--- config.mk ---
export PLATFORM = asap7
export DESIGN_NAME = fifo_wr_arbiter
export DESIGN_NICKNAME = d
export VERILOG_FILES = /design/src/rtl/fifo_wr_arbiter.sv
export SDC_FILE = /design/constraint.sdc
export NUM_CORES = 1
export LEC_CHECK = 0
export ABC_AREA = 1
export BUFFER_PORTS_ARGS = -buffer_cell BUFx2_ASAP7_75t_R
export CORE_MARGIN = 1.2
export CORE_UTILIZATION = 55
export CORNER = BC
export DETAILED_ROUTE_END_ITERATION = 8
export GPL_TIMING_DRIVEN = 0
export PLACE_DENSITY = 0.95
export SLEW_MARGIN = 30
export SYNTH_ARGS = -nofsm -noshare
export SYNTH_HDL_FRONTEND = slang
export SYNTH_SLANG_ARGS = --single-unit
--- constraint.sdc ---
# times in ps, capacitances in fF
create_clock -name wr_clk -period 318 [get_ports wr_clk]
set_input_delay 15.9 -clock wr_clk [delete_from_list [all_inputs] [get_ports wr_clk]]
set_output_delay 15.9 -clock wr_clk [all_outputs]
set_load 3 [all_outputs]
--- src/rtl/fifo_wr_arbiter.sv ---
// Round-robin arbiter sharing one FIFO write port among NUM_REQ requesters.
// Bursts end on packet last, MAX_BURST beats, or owner going idle.
module fifo_wr_arbiter #(
  parameter int NUM_REQ   = 4,
  parameter int WIDTH     = 8,
  parameter int MAX_BURST = 4
) (
  input  logic                       wr_clk,
  input  logic                       reset,
  input  logic [NUM_REQ-1:0]         req_valid,
  input  logic [NUM_REQ*WIDTH-1:0]   req_data,
  input  logic [NUM_REQ-1:0]         req_last,
  output logic [NUM_REQ-1:0]         req_ready,
  input  logic                       fifo_full,
  input  logic                       fifo_wr_error,
  output logic [WIDTH-1:0]           fifo_wdata,
  output logic                       fifo_wr_en,
  output logic [$clog2(NUM_REQ)-1:0] owner,
  output logic                       busy,
  output logic [7:0]                 err_count
);

  localparam int OW = $clog2(NUM_REQ);
  localparam int BW = $clog2(MAX_BURST) + 1;

  typedef enum logic {IDLE, BURST} state_t;

  state_t        state, state_d;
  logic [OW-1:0] rr_ptr;
  logic [OW-1:0] next_ptr;
  logic [BW-1:0] beat_cnt;

  logic [OW-1:0] pick;
  logic [OW-1:0] idx;
  logic          pick_valid;
  logic          in_burst;
  logic          own_valid;
  logic          own_last;
  logic          xfer;
  logic          burst_end;

  // Scan downwards so the last hit is the first index at/after rr_ptr
  always_comb begin
    pick_valid = 1'b0;
    pick       = rr_ptr;
    idx        = rr_ptr;
    for (int i = NUM_REQ - 1; i >= 0; i--) begin
      idx = OW'((int'(rr_ptr) + i) % NUM_REQ);
      if (req_valid[idx]) begin
        pick_valid = 1'b1;
        pick       = idx;
      end
    end
  end

  always_comb begin
    in_burst  = (state == BURST) && !reset;
    own_valid = req_valid[owner];
    own_last  = req_last[owner];
    xfer      = in_burst && own_valid && !fifo_full;

    req_ready = '0;
    if (in_burst && !fifo_full)
      req_ready[owner] = 1'b1;

    fifo_wr_en = xfer;
    fifo_wdata = '0;
    if (xfer)
      fifo_wdata = req_data[int'(owner)*WIDTH +: WIDTH];

    busy = in_burst;

    burst_end = in_burst &&
      ((xfer && (own_last || beat_cnt == BW'(MAX_BURST - 1))) ||
       (!own_valid && !fifo_full));

    next_ptr = (int'(owner) == NUM_REQ - 1) ? '0 : owner + 1'b1;
  end

  always_comb begin
    state_d = state;
    unique case (state)
      IDLE:  if (pick_valid) state_d = BURST;
      BURST: if (burst_end)  state_d = IDLE;
      default: state_d = IDLE;
    endcase
  end

  always_ff @(posedge wr_clk) begin
    if (reset) begin
      state    <= IDLE;
      owner    <= '0;
      rr_ptr   <= '0;
      beat_cnt <= '0;
    end else begin
      state <= state_d;
      if (state == IDLE && pick_valid) begin
        owner    <= pick;
        beat_cnt <= '0;
      end
      if (xfer)
        beat_cnt <= beat_cnt + 1'b1;
      if (burst_end)
        rr_ptr <= next_ptr;
    end
  end

  always_ff @(posedge wr_clk) begin
    if (reset)
      err_count <= '0;
    else if (fifo_wr_error && err_count != 8'hFF)
      err_count <= err_count + 8'd1;
  end

endmodule

# Word level (Yosys, flattened, before mapping)
# Index checks and enable logic that the tools add are counted.
# op_classes
add_sub_neg	6
n_lt_le_gt_ge	6
n_eq_ne	3
n_shift	1
mux	30
n_bitwise	1
reduce_logical	16
# op_table
op	n
32-bit by 6-bit indexed part select with 8-bit output	1
2-bit by 3-bit less-than comparator with 1-bit output, second input constant	5
1-bit two-way mux	13
1-bit binary-select mux with 2-bit select	6
1-bit logical AND	10
2-bit two-way mux	5
8-bit by 1-bit adder with 8-bit output, second input constant	1
8-bit two-way mux	1
8-bit inequality test, second input constant	1
3-bit two-way mux	2
2-bit by 1-bit adder with 2-bit output, second input constant	2
2-bit adder, second input constant	2
4-bit two-way mux	1
3-bit by 1-bit adder with 3-bit output, second input constant	1
3-bit by 2-bit == test with 1-bit output, second input constant	1
1-bit logical NOT	3
1-bit demux with 2-bit select	1
2-bit by 1-bit == test with 1-bit output, second input constant	1
2-bit by 1-bit greater-or-equal comparator with 1-bit output, second input constant	1
1-bit logical OR	2
1-bit one-hot mux with 2 select lines	1
2-bit nonzero test	1
1-bit inverter	1
# word_totals
ff_bits	16
input_bits	44
output_inout_bits	24
elab_cells	68

# Depth between registers and ports, before layout
# depth
word_depth	10
depth_mapped	10

# Worst setup path before layout
# OpenSTA, ideal clock, no wires.
# synth_timing
path_kind	flip-flop to flip-flop
start	register rr_ptr[0]
end	register owner[0]
t_arrival_ps	158.9
setup_slack_ps	144.0
path_stages_with_launch	8
period_less_slack_ps	174.0
path_cell_list	DFFHQNx1 -> BUFx12f -> NOR2x1 -> NOR2x2 -> NAND2x2 -> OAI21x1 -> AO21x1 -> AOI21x1
# synth_between
elab_chain_cells	8
# synth_lines
item	line	rtl
start, declared	29	logic [OW-1:0] rr_ptr;
start signal, assigned	104	rr_ptr <= next_ptr;
2-bit adder	48	idx = OW'((int'(rr_ptr) + i) % NUM_REQ);
1-bit binary-select mux with 2-bit select	49	if (req_valid[idx]) begin
1-bit two-way mux (not written as such)	49	
1-bit two-way mux (4 in series)	49	
1-bit logical AND	97	if (state == IDLE && pick_valid) begin
end signal, assigned	98	owner <= pick;
end, declared	18	output logic [$clog2(NUM_REQ)-1:0] owner,
# Parallel ways exist; a longest one is shown, timed or not. The select of a mux whose other input is x is not followed.
# A chain may end at the register's enable or synchronous reset.

# Final worst setup path
# layout_timing
start	register owner[0]
end	output port fifo_wdata[5]
# layout_between
elab_chain_cells	5
# layout_lines
item	line	rtl
parallel branches: the longest is 4 deep, another holds 32-bit by 6-bit indexed part select with 8-bit output	-	
8-bit two-way mux (*)	68	if (xfer)
end, declared	16	output logic [WIDTH-1:0] fifo_wdata,
# Mark *: on every way between the ends. The select of a mux whose other input is x is not followed.

==> report_table.html <==
<table>
<tr><th>Metric</th><th>Value</th></tr>
<tr><th colspan="2">Setup path</th></tr>
<tr><td>Register-to-register path setup slack</td><td>136 ps</td></tr>
<tr><td>R2r endpoint</td><td>beat_cnt[1]$_SDFFE_PP0P_</td></tr>
<tr><td>Logic depth of the worst register-to-register path</td><td>8</td></tr>
<tr><td>Critical path, cell by cell</td><td>BUFx6f -&gt; INVx5 -&gt; NAND2x1 -&gt; AO21x1 -&gt; AO21x1 -&gt; BUFx4f -&gt; INVx5 -&gt; OA21x2 -&gt; BUFx2</td></tr>
<tr><td>Critical Path Sink Type</td><td>output port</td></tr>
<tr><td>Worst EP required</td><td>302 ps</td></tr>
<tr><td>Highest cell delay on the worst timing path</td><td>40 ps</td></tr>
<tr><td>FF-to-FF Start</td><td>rr_ptr[0]$_SDFFE_PP0P_</td></tr>
<tr><td>CP max stage cell</td><td>DFFHQNx1_ASAP7_75t_R</td></tr>
<tr><td>CP Launch Type</td><td>flip-flop</td></tr>
<tr><td>Maximum net fanout on the critical path</td><td>10</td></tr>
<tr><td>Signal arrival time at the worst endpoint</td><td>211 ps</td></tr>
<tr><td>Class of the most critical setup path</td><td>flip-flop to output port</td></tr>
<tr><th colspan="2">Run status</th></tr>
<tr><td>Run status</td><td>finished, final reports clean</td></tr>
<tr><th colspan="2">Layout</th></tr>
<tr><td>Layout cell share with drive strength beyond 1</td><td>41.3%</td></tr>
<tr><td>Most common cell after layout, fill and taps aside</td><td>BUFx2_ASAP7_75t_R</td></tr>
<tr><td>Number of antenna diodes</td><td>0</td></tr>
<tr><td>Leading cell types in the layout, fill and taps excluded</td><td>BUFx2_ASAP7_75t_R (72), INVx1_ASAP7_75t_R (30), NAND2x1_ASAP7_75t_R (25)</td></tr>
<tr><td>Synthesis-to-finish area growth</td><td>28.3%</td></tr>
<tr><td>Total of fill cells in the finished design</td><td>209</td></tr>
<tr><td>NumNets Final</td><td>315</td></tr>
<tr><th colspan="2">Placement</th></tr>
<tr><td>Placer Congestion</td><td>0.547</td></tr>
<tr><td>Setup slack at placement</td><td>128 ps</td></tr>
<tr><td>DP Wirelength</td><td>413 um</td></tr>
<tr><td>Count of buffers inserted at the top-level ports</td><td>67</td></tr>
<tr><th colspan="2">Min path</th></tr>
<tr><td>Tightest Hold Check Type</td><td>primary input to flip-flop</td></tr>
<tr><td>Hold path startpoint</td><td>reset</td></tr>
<tr><td>Hold depth</td><td>3</td></tr>
<tr><td>Capture endpoint of the worst hold path</td><td>owner[1]$_SDFFE_PP0P_</td></tr>
<tr><th colspan="2">Floorplan</th></tr>
<tr><td>Top-Level Pins</td><td>68</td></tr>
<tr><td>Placement Rows</td><td>23</td></tr>
<tr><td>Floorplan core area</td><td>39.6 sq um</td></tr>
<tr><td>Die X</td><td>8.83 um</td></tr>
<tr><td>Area enclosed by the die boundary</td><td>78.0 sq um</td></tr>
<tr><td>Initial core utilization</td><td>57.6%</td></tr>
<tr><td>Die Height</td><td>8.83 um</td></tr>
<tr><th colspan="2">Flow run</th></tr>
<tr><td>Max Cap Violations</td><td>0</td></tr>
<tr><th colspan="2">Clock network</th></tr>
<tr><td>Post-CTS sizing</td><td>0</td></tr>
<tr><td>Clock Sinks</td><td>16</td></tr>
<tr><td>CTS clk-pin slew, worst paths</td><td>20 ps</td></tr>
<tr><td>Number of setup buffers added after CTS</td><td>0</td></tr>
<tr><td>Number of levels the H-tree was split into</td><td>1</td></tr>
<tr><td>Clock insertion delay at the later pin of the skew report</td><td>32 ps</td></tr>
<tr><td>Largest buffer count on any clock path</td><td>2</td></tr>
<tr><td>Number of buffers inserted by hold repair at cts</td><td>0</td></tr>
<tr><td>TritonCTS clock tree</td><td>done</td></tr>
<tr><td>Cell at the root of the clock tree</td><td>BUFx2_ASAP7_75t_R</td></tr>
<tr><td>Num CTS Buffers</td><td>3</td></tr>
<tr><th colspan="2">Yosys</th></tr>
<tr><td>Ys Warns</td><td>1</td></tr>
<tr><td>Mean area per synthesized cell</td><td>0.114 sq um</td></tr>
<tr><td>Fraction of post-synthesis cell area in the top cell type by area</td><td>20.5%</td></tr>
<tr><td>Synth Cell Area</td><td>22.8 sq um</td></tr>
<tr><td>Register area share after synthesis</td><td>20.5%</td></tr>
<tr><td>Ranking of synthesized cells by area</td><td>DFFHQNx1_ASAP7_75t_R (20%), AO22x1_ASAP7_75t_R (9.8%), NAND2x1_ASAP7_75t_R (9.6%), AOI21x1_ASAP7_75t_R (9.2%), NOR2x1_ASAP7_75t_R (8.1%)</td></tr>
<tr><td>Count of unique library cells instantiated by Yosys</td><td>32</td></tr>
<tr><td>Synth area leader</td><td>DFFHQNx1_ASAP7_75t_R</td></tr>
<tr><td>Post-synthesis sequential element count</td><td>16</td></tr>
<tr><td>Net count of the mapped netlist</td><td>243</td></tr>
<tr><td>Number of instances in the synthesized netlist</td><td>199</td></tr>
<tr><th colspan="2">Detailed routing</th></tr>
<tr><td>M3 wire length</td><td>202 um</td></tr>
<tr><td>Vias</td><td>1,931</td></tr>
<tr><td>Number of nets with antenna violations after routing</td><td>0</td></tr>
<tr><td>Average detailed-routed wire length per instance</td><td>1.52 um</td></tr>
<tr><td>Number of DRC violations after detailed-routing iteration 0</td><td>9</td></tr>
<tr><td>DRC Markers</td><td>0</td></tr>
<tr><td>Iteration count of the initial detailed-routing pass</td><td>2</td></tr>
<tr><td>Top routing layer used</td><td>M5</td></tr>
<tr><td>WL M2</td><td>185 um</td></tr>
<tr><td>Routed via count divided by cell count</td><td>6.13</td></tr>
<tr><td>M4 routed wirelength</td><td>56 um</td></tr>
<tr><td>Total detailed-routing wirelength</td><td>480 um</td></tr>
<tr><th colspan="2">Global routing</th></tr>
<tr><td>First-pass GRT wire length</td><td>788 um</td></tr>
<tr><td>Overflow after GRT</td><td>0</td></tr>
<tr><td>Vias in the first global route</td><td>1,823</td></tr>
<tr><td>Pin count of the biggest net entering global routing</td><td>11</td></tr>
<tr><td>Overall Global Routing Usage</td><td>7.68%</td></tr>
<tr><th colspan="2">Timing</th></tr>
<tr><td>Rel. slew slack</td><td>80.0%</td></tr>
<tr><td>Fin. Hold Viols</td><td>0</td></tr>
<tr><td>Worst slew pin tran</td><td>63.9 ps</td></tr>
<tr><td>Min Tclk post-route</td><td>227 ps</td></tr>
<tr><td>Final clock period utilization by the worst path</td><td>71.4%</td></tr>
<tr><td>Number of pins with negative max-slew slack in the final report</td><td>0</td></tr>
<tr><td>Max Clk Rate</td><td>4400 MHz</td></tr>
<tr><td>Final worst slack</td><td>90.9 ps</td></tr>
<tr><td>Final sum of negative setup slack</td><td>0 ps</td></tr>
<tr><td>Worst setup skew after layout</td><td>2.33 ps</td></tr>
<tr><td>Total of endpoints with negative setup slack in the final report</td><td>0</td></tr>
<tr><td>RSZ-0062 raised after global routing</td><td>no</td></tr>
<tr><th colspan="2">Power</th></tr>
<tr><td>Ratio of total power to cell area</td><td>9240 mW/mm^2</td></tr>
<tr><td>Leakage power figure</td><td>18.3 nW</td></tr>
<tr><td>Worst IR drop on VDD</td><td>2.66 mV</td></tr>
</table>
## how the worst max path moves through the flow
stage / start / to / cells past startpoint
after floorplan: rr_ptr[0]$_SDFFE_PP0P_ / owner[0]$_SDFFE_PP0P_ / 7
after global placement: owner[0]$_SDFFE_PP0P_ / fifo_wdata[1] / 9
after detailed placement: owner[0]$_SDFFE_PP0P_ / fifo_wdata[5] / 9
after CTS: owner[0]$_SDFFE_PP0P_ / fifo_wdata[5] / 9
after global routing: owner[0]$_SDFFE_PP0P_ / fifo_wdata[5] / 9
final: owner[0]$_SDFFE_PP0P_ / fifo_wdata[5] / 9
## cell usage after synthesis
cell type and n:
AND2x6_ASAP7_75t_R 1, OA22x2_ASAP7_75t_R 1, OAI22x1_ASAP7_75t_R 2, AO21x1_ASAP7_75t_R 10
NOR2x1_ASAP7_75t_R 21, AO21x2_ASAP7_75t_R 1, OR3x1_ASAP7_75t_R 2, AND2x2_ASAP7_75t_R 3
INVx5_ASAP7_75t_R 2, NAND2x1_ASAP7_75t_R 25, AO22x1_ASAP7_75t_R 17, XNOR2x2_ASAP7_75t_R 1
AND2x4_ASAP7_75t_R 1, NAND2x2_ASAP7_75t_R 5, BUFx6f_ASAP7_75t_R 1, DFFHQNx1_ASAP7_75t_R 16
OA21x2_ASAP7_75t_R 8, BUFx3_ASAP7_75t_R 1, OAI21x1_ASAP7_75t_R 11, OA211x2_ASAP7_75t_R 1
NOR2x2_ASAP7_75t_R 2, AOI21x1_ASAP7_75t_R 18, XOR2x2_ASAP7_75t_R 4, BUFx4f_ASAP7_75t_R 1
INVx2_ASAP7_75t_R 3, BUFx12f_ASAP7_75t_R 1, OR2x2_ASAP7_75t_R 1, INVx1_ASAP7_75t_R 30
INVx11_ASAP7_75t_R 1, NAND3x1_ASAP7_75t_R 4, BUFx2_ASAP7_75t_R 2, AND3x1_ASAP7_75t_R 2
## cells by family (layout without fill, tap and decap cells)
family | Yosys count | in the layout | synth area share (%)
simple gates | 67 | 67 | 29.4
buf+inv | 42 | 112 | 11.6
compound gates | 69 | 69 | 35.0
xor+xnor | 5 | 5 | 3.52
flops | 16 | 16 | 20.5
## area by class of cell
cell class	instances	area, sq um	area share, %
multi-input combinational	141	15.5	52.9
timing repair buffer	67	4.88	16.7
sequential	16	4.67	16.0
inverter	36	1.88	6.44
tap	46	1.34	4.59
buffer	6	0.758	2.59
clock buffer	3	0.219	0.749
## worst max-delay path: cells and delay by family (launching register included)
kind	cells	cell delay, ps
AOI/OAI and AO/OA	3	55
DFF	1	40
and+or+nand+nor	1	9
buffers and inverters	5	72
## state kept, by name, indices dropped and copies added, names as in the netlist
signal	cells
beat_cnt	3
err_count	8
owner	2
rr_ptr	2
state	1
## routing by layer
layer / up-vias / track usage [%]
M1: 793 / -
M2: 966 / 17.1
M3: 138 / 14.4
M4: 34 / 2.70
M5: 0 / 3.25
M6: 0 / 0
M7: - / 0
## stage by stage
stage	total power [mW]	cell area (sq um)	utilization, %	hold slack [ps]	instances
6_report	0.270	29.2	73.8	5.70	315
5_1_grt	0.280	29.2	73.8	4.97	315
4_1_cts	0.272	29.2	73.8	4.50	315
2_1_floorplan	0.209	22.8	-	23.0	199
3_3_place_gp	0.237	29.0	73.3	39.1	312
3_5_place_dp	0.238	29.0	73.3	40.3	312
## report_power, final
part	total (mW)	switching (mW)	internal (mW)	leakage, nW
Sequential	0.0872	0.00380	0.0834	2.61
Clock	0.0354	0.0225	0.0129	0.130
Combinational	0.147	0.0849	0.0625	15.6
Power figures use the tool's default switching activity.
